The PDK used here is ASAP7 with modified .lib files: the timing, capacitance and power values were changed, while the .lef, .gds and wire RC files are unchanged. All results below are for the modified .lib, and differ from what the original PDK gives.

$ cat src/rtl/regfile_sb.sv
// Register file with a per-register pending scoreboard, write-first read bypass
// and a sequential bulk-clear engine that zeroes one entry per cycle.
//
// state | meaning
// IDLE  | available; writes, allocs and clr_req accepted
// CLEAR | zeroing entry idx each cycle; writes and allocs dropped
// DONE  | clear finished; clr_done pulses, back to IDLE next cycle
module regfile_sb #(
   parameter int DATA_W   = 32,
   parameter int ADDR_W   = 5,
   parameter int ZERO_REG = 1,
   parameter int BYPASS   = 1
) (
   input  logic              clk,
   input  logic              reset,
   input  logic [ADDR_W-1:0] rd_addr1,
   input  logic [ADDR_W-1:0] rd_addr2,
   output logic [DATA_W-1:0] rd_data1,
   output logic [DATA_W-1:0] rd_data2,
   output logic              rd_pend1,
   output logic              rd_pend2,
   input  logic              wr_en,
   input  logic [ADDR_W-1:0] wr_addr,
   input  logic [DATA_W-1:0] wr_data,
   input  logic              alloc_en,
   input  logic [ADDR_W-1:0] alloc_addr,
   input  logic              flush,
   input  logic              clr_req,
   output logic              rdy,
   output logic              clr_done
);

   localparam int DEPTH = 1 << ADDR_W;
   localparam logic [ADDR_W-1:0] IDX_LAST = '1;

   typedef enum logic [1:0] {
      IDLE  = 2'd0,
      CLEAR = 2'd1,
      DONE  = 2'd2
   } state_t;

   state_t            state, state_nxt;
   logic [ADDR_W-1:0] idx, idx_nxt;
   logic              clr_active;

   logic [DATA_W-1:0] mem [DEPTH];
   logic [DEPTH-1:0]  pend, pend_nxt;

   logic              wr_ok, alloc_ok;
   logic              zero1, zero2, byp1, byp2;

   always_ff @(posedge clk) begin
      if (reset) begin
         state <= IDLE;
         idx   <= '0;
      end else begin
         state <= state_nxt;
         idx   <= idx_nxt;
      end
   end

   always_comb begin
      state_nxt  = state;
      idx_nxt    = idx;
      rdy        = 1'b0;
      clr_done   = 1'b0;
      clr_active = 1'b0;
      case (state)
         IDLE: begin
            rdy = 1'b1;
            if (clr_req) begin
               state_nxt = CLEAR;
               idx_nxt   = '0;
            end
         end
         CLEAR: begin
            clr_active = 1'b1;
            // idx parks on the last entry rather than wrapping
            if (idx == IDX_LAST) begin
               state_nxt = DONE;
            end else begin
               idx_nxt = idx + 1'b1;
            end
         end
         DONE: begin
            clr_done  = 1'b1;
            state_nxt = IDLE;
         end
         default: begin
            state_nxt = IDLE;
         end
      endcase
   end

   assign wr_ok    = wr_en && rdy && !((ZERO_REG != 0) && (wr_addr == '0));
   assign alloc_ok = alloc_en && rdy && !((ZERO_REG != 0) && (alloc_addr == '0));

   always_ff @(posedge clk) begin
      if (reset) begin
         for (int i = 0; i < DEPTH; i++) begin
            mem[i] <= '0;
         end
      end else begin
         if (wr_ok) begin
            mem[wr_addr] <= wr_data;
         end
         if (clr_active) begin
            mem[idx] <= '0;
         end
      end
   end

   // alloc is applied last so a new producer wins over flush and writeback
   always_comb begin
      pend_nxt = pend;
      if (flush) begin
         pend_nxt = '0;
      end
      if (wr_ok) begin
         pend_nxt[wr_addr] = 1'b0;
      end
      if (clr_active) begin
         pend_nxt[idx] = 1'b0;
      end
      if (alloc_ok) begin
         pend_nxt[alloc_addr] = 1'b1;
      end
   end

   always_ff @(posedge clk) begin
      if (reset) begin
         pend <= '0;
      end else begin
         pend <= pend_nxt;
      end
   end

   assign zero1 = (ZERO_REG != 0) && (rd_addr1 == '0);
   assign zero2 = (ZERO_REG != 0) && (rd_addr2 == '0);
   assign byp1  = (BYPASS != 0) && wr_ok && (wr_addr == rd_addr1);
   assign byp2  = (BYPASS != 0) && wr_ok && (wr_addr == rd_addr2);

   assign rd_data1 = zero1 ? '0 : (byp1 ? wr_data : mem[rd_addr1]);
   assign rd_data2 = zero2 ? '0 : (byp2 ? wr_data : mem[rd_addr2]);
   assign rd_pend1 = (zero1 || byp1) ? 1'b0 : pend[rd_addr1];
   assign rd_pend2 = (zero2 || byp2) ? 1'b0 : pend[rd_addr2];

endmodule

$ cat config.mk
export PLATFORM = asap7
export DESIGN_NAME = regfile_sb
export DESIGN_NICKNAME = d
export VERILOG_FILES = /design/src/rtl/regfile_sb.sv
export SDC_FILE = /design/constraint.sdc
export NUM_CORES = 2
export LEC_CHECK = 0
export BC_NLDM_LIB_FILES = /design/modified/asap7sc7p5t_AO_RVT_FF_nldm_211120.lib /design/modified/asap7sc7p5t_INVBUF_RVT_FF_nldm_220122.lib /design/modified/asap7sc7p5t_OA_RVT_FF_nldm_211120.lib /design/modified/asap7sc7p5t_SIMPLE_RVT_FF_nldm_211120.lib /design/modified/asap7sc7p5t_SEQ_RVT_FF_nldm_220123.lib
export BUFFER_PORTS_ARGS = -buffer_cell BUFx4_ASAP7_75t_R
export CAP_MARGIN = 20
export CORE_MARGIN = 2
export CORE_UTILIZATION = 35
export CORNER = BC
export CTS_BUF_LIST = BUFx8_ASAP7_75t_R
export DETAILED_ROUTE_END_ITERATION = 6
export GPL_TIMING_DRIVEN = 0
export MAX_ROUTING_LAYER = M5
export PLACE_DENSITY_LB_ADDON = 0.3
export SYNTH_ARGS = -nofsm -noshare
export SYNTH_HDL_FRONTEND = slang
export SYNTH_SLANG_ARGS = --single-unit
$ cat constraint.sdc
# times in ps, capacitances in fF
create_clock -name clk -period 430 [get_ports clk]
set_input_delay 21.5 -clock clk [delete_from_list [all_inputs] [get_ports clk]]
set_output_delay 21.5 -clock clk [all_outputs]
set_load 0.5 [all_outputs]
$ cat asap7_excerpts/config.mk
# From asap7/config.mk (excerpt)
# A value set with ?= is a default, which the design's own settings replace.
export DONT_USE_CELLS          = *x1p*_ASAP7* *xp*_ASAP7*
export DONT_USE_CELLS          += SDF* ICG*
export MIN_ROUTING_LAYER       ?= M2
export MIN_CLK_ROUTING_LAYER   ?= M4
export MAX_ROUTING_LAYER       ?= M7
$ cat asap7_excerpts/tech.lef
# From asap7/lef/asap7_tech_1x_201209.lef (excerpt)
LAYER M2
  TYPE ROUTING ;
  DIRECTION HORIZONTAL ;
  WIDTH 0.018 ;
  PITCH 0.045 0.036 ;
END M2
LAYER M3
  TYPE ROUTING ;
  DIRECTION VERTICAL ;
  PITCH 0.036 ;
  WIDTH 0.018 ;
END M3
LAYER M4
  TYPE ROUTING ;
  DIRECTION HORIZONTAL ;
  PITCH 0.048 ;
  WIDTH 0.024 ;
END M4
LAYER M5
  TYPE ROUTING ;
  DIRECTION VERTICAL ;
  PITCH 0.048 ;
  WIDTH 0.024 ;
END M5
LAYER M6
  TYPE ROUTING ;
  DIRECTION HORIZONTAL ;
  PITCH 0.064 ;
  WIDTH 0.032 ;
END M6
LAYER M7
  TYPE ROUTING ;
  DIRECTION VERTICAL ;
  PITCH 0.064 ;
  WIDTH 0.032 ;
  TYPE ROUTING ;
  DIRECTION VERTICAL ;
END M7
# From asap7/lef/asap7sc7p5t_28_R_1x_220121a.lef (excerpt)
SITE asap7sc7p5t
  CLASS CORE ;
  SIZE 0.054 BY 0.270 ;
END asap7sc7p5t
$ cat asap7_excerpts/setRC.tcl
# From asap7/setRC.tcl (excerpt)
# kohm/um and fF/um, for estimates until the routed wires are extracted.
set_layer_rc -layer M2 -resistance 4.62311E-02 -capacitance 1.84542E-01
set_layer_rc -layer M3 -resistance 3.63251E-02 -capacitance 1.53955E-01
set_layer_rc -layer M4 -resistance 2.03083E-02 -capacitance 1.89434E-01
set_layer_rc -layer M5 -resistance 1.93005E-02 -capacitance 1.71593E-01
set_layer_rc -layer M6 -resistance 1.18619E-02 -capacitance 1.76146E-01
set_layer_rc -layer M7 -resistance 1.25311E-02 -capacitance 1.47030E-01
set_wire_rc -signal -resistance 3.23151E-02 -capacitance 1.73323E-01
set_wire_rc -clock -resistance 5.13971E-02 -capacitance 1.44549E-01
$ cat asap7_excerpts/modified/cells.lib
/* modified .lib: these are not the original PDK's values */
/* Excerpt of the modified library that the flow read. It holds, for a selection of cell families,
   the type with the most instances after synthesis. Some cells of the worst setup path after
   synthesis are included. Some of that path's arcs have their delay table, with only the index
   points near the path's slews and loads. Of an arc's conditions, only those that set its delay on
   the path are kept. The other tables are samples, cut to their first index points. Units and
   nominal conditions, the same in each file, are given once. Everything else is left out. */
/* /design/modified/asap7sc7p5t_AO_RVT_FF_nldm_211120.lib (modified) */
library (asap7sc7p5t_AO_RVT_FF_nldm_211120) {
  delay_model : table_lookup;
  capacitive_load_unit (1,ff);
  leakage_power_unit : "1pW";
  time_unit : "1ps";
  voltage_unit : "1V";
  nom_voltage : 0.77;
  lu_table_template (delay_template_7x7_x1) {
    variable_1 : input_net_transition;
    variable_2 : total_output_net_capacitance;
  }
  power_lut_template (power_template_7x7_x1) {
    variable_1 : input_transition_time;
    variable_2 : total_output_net_capacitance;
  }
  cell (AO21x1_ASAP7_75t_R) {
    area : 0.08748;
    leakage_power () {
      value : 57.4106;
    }
    pin (Y) {
      direction : output;
      function : "(A1 * A2) + (B)";
      max_capacitance : 46.08;
      internal_power () {
        related_pin : "B";
        when : "(!A1 * !A2)";
        rise_power (power_template_7x7_x1) {
          index_1 ("5, 10");
          index_2 ("0.72, 1.44");
          values ( \
            "0.144493, 0.151291", \
            "0.137555, 0.143149" \
          );
        }
      }
    }
    pin (A1) {
      direction : input;
      capacitance : 0.632408;
    }
    pin (A2) {
      direction : input;
      capacitance : 0.646856;
    }
    pin (B) {
      direction : input;
      capacitance : 0.647152;
    }
  }
  cell (AOI22x1_ASAP7_75t_R) {
    area : 0.1458;
    pin (Y) {
      direction : output;
      function : "(!A1 * !B1) + (!A1 * !B2) + (!A2 * !B1) + (!A2 * !B2)";
      max_capacitance : 46.08;
      timing () {
        related_pin : "B2";
        timing_sense : negative_unate;
        timing_type : combinational;
        when : "(!A1 * !A2 * B1)";
        cell_fall (delay_template_7x7_x1) {
          index_1 ("5, 10");
          index_2 ("0.72, 1.44, 2.88");
          values ( \
            "10.8802, 13.0656, 17.3484", \
            "13.0198, 15.2074, 19.5116" \
          );
        }
      }
    }
    pin (A1) {
      direction : input;
      capacitance : 1.22289;
    }
    pin (A2) {
      direction : input;
      capacitance : 1.36166;
    }
    pin (B1) {
      direction : input;
      capacitance : 1.12525;
    }
    pin (B2) {
      direction : input;
      capacitance : 1.27353;
    }
  }
}
/* /design/modified/asap7sc7p5t_INVBUF_RVT_FF_nldm_220122.lib (modified) */
library (asap7sc7p5t_INVBUF_RVT_FF_nldm_211120) {
  lu_table_template (delay_template_7x7_x1) {
    variable_1 : input_net_transition;
    variable_2 : total_output_net_capacitance;
  }
  cell (BUFx2_ASAP7_75t_R) {
    area : 0.0729;
    leakage_power () {
      value : 68.7131;
    }
    pin (Y) {
      direction : output;
      function : "A";
      max_capacitance : 92.16;
    }
    pin (A) {
      direction : input;
      capacitance : 0.484715;
    }
  }
  cell (BUFx3_ASAP7_75t_R) {
    area : 0.08748;
    pin (Y) {
      direction : output;
      function : "A";
      max_capacitance : 92.16;
      timing () {
        related_pin : "A";
        timing_sense : positive_unate;
        timing_type : combinational;
        cell_fall (delay_template_7x7_x1) {
          index_1 ("5, 10, 20, 40");
          index_2 ("1.44, 2.88, 5.76, 11.52, 23.04");
          values ( \
            "12.5406, 14.1993, 16.9972, 21.9388, 31.2873", \
            "14.2029, 15.8628, 18.6537, 23.5973, 32.9599", \
            "17.3797, 19.0357, 21.8319, 26.7887, 36.1437", \
            "22.1006, 23.8893, 26.8095, 31.8638, 41.2632" \
          );
        }
      }
    }
    pin (A) {
      direction : input;
      capacitance : 0.582551;
    }
  }
  cell (INVx1_ASAP7_75t_R) {
    area : 0.04374;
    leakage_power () {
      value : 45.3365;
    }
    pin (Y) {
      direction : output;
      function : "!A";
      max_capacitance : 46.08;
      timing () {
        related_pin : "A";
        timing_sense : negative_unate;
        timing_type : combinational;
        cell_rise (delay_template_7x7_x1) {
          index_1 ("5, 10");
          index_2 ("0.72, 1.44, 2.88");
          values ( \
            "5.71435, 7.88715, 12.1418", \
            "7.34051, 9.73738, 13.9729" \
          );
        }
      }
    }
    pin (A) {
      direction : input;
      capacitance : 0.567484;
    }
  }
}
/* /design/modified/asap7sc7p5t_OA_RVT_FF_nldm_211120.lib (modified) */
library (asap7sc7p5t_OA_RVT_FF_nldm_211120) {
  lu_table_template (delay_template_7x7_x1) {
    variable_1 : input_net_transition;
    variable_2 : total_output_net_capacitance;
  }
  power_lut_template (power_template_7x7_x1) {
    variable_1 : input_transition_time;
    variable_2 : total_output_net_capacitance;
  }
  cell (OAI21x1_ASAP7_75t_R) {
    area : 0.11664;
    leakage_power () {
      value : 122.71;
    }
    pin (Y) {
      direction : output;
      function : "(!A1 * !A2) + (!B)";
      max_capacitance : 46.08;
      timing () {
        related_pin : "B";
        timing_sense : negative_unate;
        timing_type : combinational;
        when : "(!A1 * A2)";
        cell_rise (delay_template_7x7_x1) {
          index_1 ("10, 20, 40");
          index_2 ("0.72, 1.44, 2.88");
          values ( \
            "5.53955, 6.7944, 8.87228", \
            "7.20884, 8.91565, 11.6305", \
            "9.4748, 11.7958, 15.499" \
          );
        }
      }
      internal_power () {
        related_pin : "B";
        when : "(!A1 * A2)";
        rise_power (power_template_7x7_x1) {
          index_1 ("5, 10, 20");
          index_2 ("0.72, 1.44");
          values ( \
            "0.529031, 0.53926", \
            "0.516775, 0.522948", \
            "0.516921, 0.521606" \
          );
        }
      }
    }
    pin (A1) {
      direction : input;
      capacitance : 1.1029;
    }
    pin (A2) {
      direction : input;
      capacitance : 0.960239;
    }
    pin (B) {
      direction : input;
      capacitance : 1.22721;
    }
  }
}
/* /design/modified/asap7sc7p5t_SIMPLE_RVT_FF_nldm_211120.lib (modified) */
library (asap7sc7p5t_SIMPLE_RVT_FF_nldm_250407) {
  lu_table_template (delay_template_7x7) {
    variable_1 : input_net_transition;
    variable_2 : total_output_net_capacitance;
  }
  cell (AND2x2_ASAP7_75t_R) {
    area : 0.08748;
    cell_leakage_power : 108.754;
    leakage_power () {
      value : 108.754;
    }
    pin (Y) {
      direction : output;
      function : "(A * B)";
      max_capacitance : 92.16;
    }
    pin (A) {
      direction : input;
      capacitance : 0.441111;
    }
    pin (B) {
      direction : input;
      capacitance : 0.450069;
    }
  }
  cell (AND3x1_ASAP7_75t_R) {
    area : 0.08748;
    pin (Y) {
      direction : output;
      function : "(A * B * C)";
      max_capacitance : 46.08;
      timing () {
        related_pin : "A";
        timing_sense : positive_unate;
        timing_type : combinational;
        cell_rise (delay_template_7x7) {
          index_1 ("5, 10");
          index_2 ("0.72, 1.44");
          values ( \
            "19.562, 22.7413", \
            "21.1215, 24.2831" \
          );
        }
      }
    }
    pin (A) {
      direction : input;
      capacitance : 0.509591;
    }
    pin (B) {
      direction : input;
      capacitance : 0.477709;
    }
    pin (C) {
      direction : input;
      capacitance : 0.503425;
    }
  }
  cell (NAND2x1_ASAP7_75t_R) {
    area : 0.08748;
    cell_leakage_power : 52.5764;
    leakage_power () {
      value : 52.5764;
    }
    pin (Y) {
      direction : output;
      function : "(!A) + (!B)";
      max_capacitance : 46.08;
      timing () {
        related_pin : "A";
        timing_sense : negative_unate;
        timing_type : combinational;
        cell_rise (delay_template_7x7) {
          index_1 ("5, 10");
          index_2 ("0.72, 1.44, 2.88");
          values ( \
            "10.3141, 12.9771, 18.1536", \
            "12.494, 15.1729, 20.3846" \
          );
        }
      }
    }
    pin (A) {
      direction : input;
      capacitance : 0.863184;
    }
    pin (B) {
      direction : input;
      capacitance : 0.86444;
    }
  }
  cell (NOR3x1_ASAP7_75t_R) {
    area : 0.16038;
    cell_leakage_power : 32.971;
    leakage_power () {
      value : 32.971;
    }
    pin (Y) {
      direction : output;
      function : "(!A * !B * !C)";
      max_capacitance : 46.08;
      timing () {
        related_pin : "A";
        timing_sense : negative_unate;
        timing_type : combinational;
        cell_rise (delay_template_7x7) {
          index_1 ("5, 10, 20");
          index_2 ("0.72, 1.44");
          values ( \
            "11.0025, 14.3877", \
            "13.2371, 16.6676", \
            "16.0603, 20.5761" \
          );
        }
      }
    }
    pin (A) {
      direction : input;
      capacitance : 1.69357;
    }
    pin (B) {
      direction : input;
      capacitance : 1.64786;
    }
    pin (C) {
      direction : input;
      capacitance : 1.6015;
    }
  }
  cell (OR3x1_ASAP7_75t_R) {
    area : 0.08748;
    cell_leakage_power : 50.2366;
    leakage_power () {
      value : 50.2366;
    }
    pin (Y) {
      direction : output;
      function : "(A) + (B) + (C)";
      max_capacitance : 46.08;
    }
    pin (A) {
      direction : input;
      capacitance : 0.555641;
    }
    pin (B) {
      direction : input;
      capacitance : 0.521209;
    }
    pin (C) {
      direction : input;
      capacitance : 0.549328;
    }
  }
  cell (OR4x1_ASAP7_75t_R) {
    area : 0.10206;
    pin (Y) {
      direction : output;
      function : "(A) + (B) + (C) + (D)";
      max_capacitance : 46.08;
      timing () {
        related_pin : "B";
        timing_sense : positive_unate;
        timing_type : combinational;
        cell_fall (delay_template_7x7) {
          index_1 ("20, 40");
          index_2 ("1.44, 2.88");
          values ( \
            "41.8692, 48.5008", \
            "47.455, 54.1869" \
          );
        }
      }
    }
    pin (A) {
      direction : input;
      capacitance : 0.558391;
    }
    pin (B) {
      direction : input;
      capacitance : 0.521598;
    }
    pin (C) {
      direction : input;
      capacitance : 0.520484;
    }
    pin (D) {
      direction : input;
      capacitance : 0.535877;
    }
  }
  cell (OR5x1_ASAP7_75t_R) {
    area : 0.11664;
    pin (Y) {
      direction : output;
      function : "(A) + (B) + (C) + (D) + (E)";
      max_capacitance : 46.08;
      timing () {
        related_pin : "E";
        timing_sense : positive_unate;
        timing_type : combinational;
        cell_fall (delay_template_7x7) {
          index_1 ("5, 10, 20");
          index_2 ("0.72, 1.44, 2.88");
          values ( \
            "44.4267, 48.9036, 56.1673", \
            "45.6049, 50.0707, 57.3498", \
            "47.6556, 52.1249, 59.3939" \
          );
        }
      }
    }
    pin (A) {
      direction : input;
      capacitance : 0.482239;
    }
    pin (B) {
      direction : input;
      capacitance : 0.444106;
    }
    pin (C) {
      direction : input;
      capacitance : 0.442403;
    }
    pin (D) {
      direction : input;
      capacitance : 0.442748;
    }
    pin (E) {
      direction : input;
      capacitance : 0.477402;
    }
  }
  cell (XNOR2x2_ASAP7_75t_R) {
    area : 0.16038;
    cell_leakage_power : 169.802;
    leakage_power () {
      value : 169.802;
    }
    pin (Y) {
      direction : output;
      function : "(A * B) + (!A * !B)";
      max_capacitance : 92.16;
      timing () {
        related_pin : "A";
        timing_sense : non_unate;
        timing_type : combinational;
        cell_rise (delay_template_7x7) {
          index_1 ("5, 10");
          index_2 ("1.44, 2.88");
          values ( \
            "23.4309, 25.9931", \
            "24.7365, 27.3048" \
          );
        }
      }
    }
    pin (A) {
      direction : input;
      capacitance : 0.995661;
    }
    pin (B) {
      direction : input;
      capacitance : 0.933193;
    }
  }
}
/* /design/modified/asap7sc7p5t_SEQ_RVT_FF_nldm_220123.lib (modified) */
library (asap7sc7p5t_SEQ_RVT_FF_nldm_220123) {
  lu_table_template (delay_template_7x7) {
    variable_1 : input_net_transition;
    variable_2 : total_output_net_capacitance;
  }
  power_lut_template (passive_power_template_7x1) {
    variable_1 : input_transition_time;
  }
  cell (DFFHQNx1_ASAP7_75t_R) {
    area : 0.2916;
    leakage_power () {
      value : 213.991;
    }
    pin (QN) {
      direction : output;
      function : "IQN";
      max_capacitance : 46.08;
      timing () {
        related_pin : "CLK";
        timing_sense : non_unate;
        timing_type : rising_edge;
        cell_rise (delay_template_7x7) {
          index_1 ("5, 10");
          index_2 ("0.72, 1.44");
          values ( \
            "42.8687, 47.0995", \
            "44.8663, 49.0465" \
          );
        }
      }
    }
    pin (CLK) {
      direction : input;
      capacitance : 0.589871;
      internal_power () {
        when : "(!D * !QN)";
        fall_power (passive_power_template_7x1) {
          index_1 ("5, 10, 20");
          values ( \
            "0.481759, 0.47787, 0.474409" \
          );
        }
      }
    }
    pin (D) {
      direction : input;
      capacitance : 0.702125;
    }
    ff (IQN,IQNN) {
      clocked_on : "CLK";
      next_state : "!D";
    }
  }
}
(results with the modified .lib)
# --- Word-level counts from Yosys, hierarchy flattened ---
# Memory sizes are Yosys's and may differ from the RTL's.
# Cells that the tools add are included.
classes:
  bitwise: 5
  muxes: 43
  n_eq_ne: 8
  magnitude_cmp: 8
  n_addsub: 1
  reduce_logical: 23
op_table:
  columns: ["operator", "count"]
  rows:
  - ["$mux W32", 10]
  - ["$and A32 B32 Y32", 2]
  - ["$not A32 Y32", 2]
  - ["$reduce_or A32 Y1", 2]
  - ["$or A32 B32 Y32", 1]
  - ["$lt A5 B6 Y1 const B", 5]
  - ["$logic_not A5 Y1", 4]
  - ["$mux W1", 20]
  - ["$mux W5", 4]
  - ["$demux W1 S5", 3]
  - ["$ge A5 B1 Y1 const B", 3]
  - ["$bmux W1 S5", 2]
  - ["$eq A5 B5 Y1", 2]
  - ["$pmux W5 S2", 1]
  - ["$logic_and A1 B1 Y1", 9]
  - ["$ne A2 B2 Y1 const B", 3]
  - ["$add A5 B1 Y5 const B", 1]
  - ["$eq A5 B5 Y1 const B", 1]
  - ["$mux W2", 2]
  - ["$pmux W2 S2", 1]
  - ["$reduce_and A3 Y1", 1]
  - ["$eq A2 B1 Y1 const B", 1]
  - ["$eq A2 B2 Y1 const B", 1]
  - ["$logic_not A1 Y1", 2]
  - ["other kinds (4)", 5]
totals:
  output_inout_bits: 68
  regBits: 39
  mem_bits_rw: 1024
  wordCells: 92
  inputBits: 58
  mem_count: 1
mem_list:
  columns: ["memory", "words", "width", "read_ports", "rd_clocked_by_memory_dff", "wr", "line_no", "source"]
  rows:
  - ["mem", 32, 32, 2, 0, 32, "46", "logic [DATA_W-1:0] mem [DEPTH];"]

# --- Longest topological paths before layout ---
logic_depth:
  depth_word: 11
  depth_mapped: 11
  depth_no_buf: 6

# --- Worst setup path before layout ---
# Ideal clock, no wire load.
synth_path:
  path_kind: "register -> register"
  startpoint: "reg state[1]"
  endpoint: "mem mem[10][10]"
  synth_period_minus_slack_ps: 314.1
  setup_time_ps: 19.1
  slack_ps: 115.9
  n_path_buf: 5
  path_stages_with_launch: 12
  arrival_time_ps: 295.0
  required_ps: 410.9
  cell_sequence: "DFFHQNx1 -> BUFx6f -> AND3x1 -> BUFx6f -> AOI22x1 -> OR4x1 -> BUFx3 -> OR5x1 -> BUFx3 -> BUFx6f -> OAI21x1 -> OA21x2"
synth_lines:
  columns: ["element", "line_no", "source"]
  rows:
  - ["start: declaration", "42", "state_t state, state_nxt;"]
  - ["start signal: assignment", "57", "state <= state_nxt;"]
  - ["end: declaration", "46", null]

# --- Worst setup path in the final report ---
layout_path:
  startpoint: "in rd_addr1[1]"
  endpoint: "out rd_data1[27]"
layout_between:
  elab_chain_len: 4
  elab_cells_between_ends: 6
  cone_classes: "eq/ne: 1; mux: 2; reduce/logical: 2; memory: 1"
layout_lines:
  columns: ["element", "line_no", "source"]
  rows:
  - ["start: declaration", "16", "input logic [ADDR_W-1:0] rd_addr1,"]
  - ["parallel branches: the longest is 3 deep, another holds $mem_v2 Z32 W32", null, null]
  - ["$mux W32 (*)", "143", "assign rd_data1 = zero1 ? '0 : (byp1 ? wr_data : mem[rd_addr1]);"]
  - ["end: declaration", "18", "output logic [DATA_W-1:0] rd_data1,"]
# Every way passes the cells marked *.

# --- Cells and area after synthesis, for the excerpt's cell types ---
synth_cells_by_type:
  columns: ["lib_cell", "count", "total_area_um2"]
  rows:
  - ["DFFHQNx1", 1063, 309.971]
  - ["OAI21x1", 932, 108.708]
  - ["BUFx2", 732, 53.363]
  - ["AO21x1", 685, 59.924]
  - ["AND2x2", 590, 51.613]
  - ["OR3x1", 404, 35.342]
  - ["NAND2x1", 361, 31.580]
  - ["INVx1", 302, 13.209]
  - ["OR4x1", 190, 19.391]
  - ["AND3x1", 100, 8.748]
  - ["NOR3x1", 97, 15.557]
  - ["BUFx3", 65, 5.686]
  - ["OR5x1", 18, 2.100]
  - ["XNOR2x2", 10, 1.604]
  - ["AOI22x1", 1, 0.146]
  - ["types not in the excerpt (25)", 1995, 232.376]
  - ["total", 7545, 949.318]

# --- Slew, load and delay along the worst setup path after synthesis ---
# Ideal clock, no wire load.
synth_path_start:
  path_kind: "register -> register"
  launch_clock_arrival_ps: 0.0
synth_path_arcs:
  columns: ["lib_cell", "arc", "edge_in_out", "input_slew_ps", "fanout", "load_fF", "arc_delay_ps"]
  rows:
  - ["DFFHQNx1", "CLK->QN", "rise->rise", 0.0, 1, 1.12, 43.2]
  - ["BUFx6f", "A->Y", "rise->rise", 19.4, 8, 6.03, 17.5]
  - ["AND3x1", "A->Y", "rise->rise", 10.0, 1, 1.12, 22.9]
  - ["BUFx6f", "A->Y", "rise->rise", 14.4, 10, 5.54, 15.9]
  - ["AOI22x1", "B2->Y", "rise->fall", 9.3, 2, 1.48, 15.0]
  - ["OR4x1", "B->Y", "fall->fall", 24.6, 4, 2.01, 45.8]
  - ["BUFx3", "A->Y", "fall->fall", 23.5, 10, 4.77, 21.7]
  - ["OR5x1", "E->Y", "fall->fall", 12.0, 1, 0.58, 45.2]
  - ["BUFx3", "A->Y", "fall->fall", 15.4, 10, 10.01, 24.0]
  - ["BUFx6f", "A->Y", "fall->fall", 20.2, 10, 12.27, 21.8]
  - ["OAI21x1", "B->Y", "fall->rise", 14.5, 1, 0.57, 6.0]
  - ["OA21x2", "B->Y", "rise->rise", 14.1, 1, 0.70, 15.9]
synth_capture:
  arrival_time_ps: 295.0
  required_ps: 410.9
  slack_ps: 115.9

(results with the modified .lib)
==> flow_summary.ini <==
[status]
status = complete, but fails checks
violations = negative setup slack

[grt]
grt_start_max_net_pins = 17
overflow = 0
grt_util_m4_pct = 9.98
grt_pass1_wl_um = 59700
use_m3_pct = 33.0
busiest_layer = M2
grt.total_usage_pct = 21.9
grt_pass1_vias = 70200
use_m2_pct = 35.6

[synth]
ys_seq_elements = 1063
synthArstFlopShare_pct = 0
synth_nets = 7603
synth_top_area_share_pct = 32.7
syn-instance-count = 7545
seq_area_frac_synth_pct = 32.7
synth_top_area_cell = DFFHQNx1
ys_types = 40
synth-main-ff-cell = DFFHQNx1
synth_area_leaders = DFFHQNx1, OAI21x1, OA211x2, AO21x1, OA21x2
yosysWarnings = 1
syn_area_um2 = 949
syn_avg_cell_area_um2 = 0.126

[worst_setup_path]
cp.arrival_ps = 420
r2r_cells = 10
crit_path_max_fanout = 10
rr_startpoint = state[1]$_SDFFE_PP0P_
cp-end-kind = output port
path_class = input pin to output port
r2r_slack_ps = 40
cp-start-kind = input pin
worstReg2RegEnd = mem[31][7]$_SDFFCE_PN0P_
crit_required_ps = 409

[routing]
wl_per_cell_um = 5.38
m2_length_um = 14500
wl_m4_um = 9210
detail_route.iter0.violations = 2685
antenna_left = 0
wl_m3_um = 21300
drc = 0
wl_um = 46900
num_vias = 91000
vias_per_cell = 10.4
drtPass1Iterations = 7

[timing]
hold_violations = 0
fmax_ghz = 2.26
period_minus_slack_ps = 442
final-max-slew-violation-count = 0
fin_worst_skew_ps = 6.00
holdWs_ps = 13.2
fin_ws_ps = -11.9
worst_pin_slew_ps = 188
setup_viol = 14
period_share_pct = 103
rsz0062_at_grt = true
slew_headroom_pct = 41.2

[power_and_ir_drop]
internal_power_mw = 5.06
irDropWorstVdd_uv = 4150
p_sw_share_pct = 35.9
p_leak_nw = 765
clkPwrFrac_pct = 43.2
seqPwrFrac_pct = 32.8
power_density_nw_per_um2 = 7660
combPwrFrac_pct = 24.1
power.switching_mw = 2.84

[cts]
insertion_delay_ps = 91
cts_htree_levels = 4
cts_sinks = 1063
clk_pin_slew_ps = 11
cts_tree = done
cts_buffers = 163
max-clock-path-buffers = 3
ctsRootBufferMaster = BUFx8

[layout]
nNetsFinal = 8088
diodes = 0
drive_gt1_share_pct = 42.5
multi_input_area_um2 = 557
post-route-util_pct = 38.2
area_growth_pct = 8.58
regArea_um2 = 310
fillers = 13100

[floorplanning]
core_area_um2 = 2700
initial_core_util_pct = 35.2
fp-row-count = 192
io_pins = 126
dieArea_um2 = 3140
die_h_um = 56.1
fp.dieW_um = 56.1

[place]
port_buffers = 116
gp_congestion = 0.822
dp.final_hpwl_um = 35000

[hold_path]
hold_start = alloc_en
hold_class = input pin to register
hold_path_depth = 5
worstHoldEndpoint = pend[21]$_SDFF_PP0_

[run]
max_cap_violations = 0
[timing repair]
| action | in CTS | in global routing |
|---|---|---|
| pin swaps | 21 | 14 |
| gates resized for setup | 55 | 7 |
| hold buffers | 193 | 0 |
| setup endpoints to repair | 64 | 36 |
| cloned | 2 | 0 |
| setup buffers | 9 | 1 |
| hold endpoints to repair | 880 | 0 |
[metal layers]
metal	vias up	share of wire (%)
M7	-	0
M6	0	0
M5	0	3.9
M4	1495	20
M3	11200	45
M2	50500	31
M1	27900	-
[layout make-up]
cell class	instances	area share, %
Buffer	876	6.91
Clock buffer	165	2.80
Inverter	303	1.29
Tap cell	578	1.64
Clock inverter	112	0.632
Multi-Input combinational cell	5302	54.0
Sequential cell	1063	30.1
Timing Repair Buffer	321	2.66
[worst max-delay path, stage by stage]
cell and delay, ps:
BUFx2 24, INVx1 16, BUFx2 39, BUFx3 39
BUFx2 44, AOI211x1 43, OR4x1 61, AO32x1 40
OR2x2 29, BUFx4 22
[power by group through the flow]
stage	Clock, mW	Combinational (mW)	Sequential, mW
CTS	3.35	1.80	2.59
finish	3.41	1.90	2.59
detailed placement	0	1.75	2.66
floorplan	0	1.21	2.65
global route	3.49	1.87	2.59
global placement	0	1.75	2.66
[stage by stage]
step	instance area (µm²)	worst slack, ps	TNS, ps	std cells	total power, mW
6_report	1030	-11.9	-66.8	8720	7.90
5_1_grt	1030	-5.09	-38.7	8720	7.95
4_1_cts	1030	-9.17	-71.6	8720	7.75
3_5_place_dp	978	-16.0	-119	8239	4.42
3_3_place_gp	978	-16.0	-125	8239	4.41
2_1_floorplan	949	116	0	7545	3.86
[sequential cells by signal, summed over array words and instances (netlist names)]
register,flops
mem,1024
pend,32
idx,5
state,2
[cell families (layout without fill, tap and decap cells)]
kind of cell | count (synthesis) | after routing | share of synthesized area [%]
AO/OA/AOI/OAI | 3156 | 3156 | 37.2
AND/OR/NAND/NOR | 2136 | 2136 | 21.1
buffers and inverters | 1180 | 1777 | 8.84
flip-flops | 1063 | 1063 | 32.7
XOR/XNOR | 10 | 10 | 0.169
[synth_stat cells, types with 97 or more instances]
cell / n
AND2x2: 590
AND3x1: 100
AO21x1: 685
AO221x1: 117
AO22x1: 123
AOI211x1: 128
BUFx2: 732
DFFHQNx1: 1063
INVx1: 302
NAND2x1: 361
NOR3x1: 97
OA211x2: 528
OA21x2: 572
OAI21x1: 932
OR2x2: 290
OR3x1: 404
OR4x1: 190
[placed cells by master (no fill, tap or decap), types with 123 or more instances in the layout]
cell      instances
DFFHQNx1       1063
OAI21x1         932
BUFx2           920
AO21x1          685
AND2x2          588
OA21x2          572
OA211x2         528
OR3x1           404
INVx1           364
NAND2x1         361
OR2x2           287
OR4x1           190
BUFx8           165
AOI211x1        128
AO22x1          123
[how the worst max path moves through the flow]
stage / slack [ps] / cells past startpoint / endpoint / start
2_1_floorplan: 116 / 11 / mem[10][10]$_SDFFCE_PN0P_ / state[1]$_SDFFE_PP0P_
3_3_place_gp: -16 / 11 / rd_data1[20] / rd_addr1[0]
3_5_place_dp: -16 / 11 / rd_data1[20] / rd_addr1[0]
4_1_cts: -9 / 11 / rd_data1[1] / state[1]$_SDFFE_PP0P_
5_1_grt: -5 / 11 / rd_data1[21] / state[0]$_SDFFE_PP0P_
6_report: -12 / 10 / rd_data1[27] / rd_addr1[1]
(Power assumes the default switching activity.)
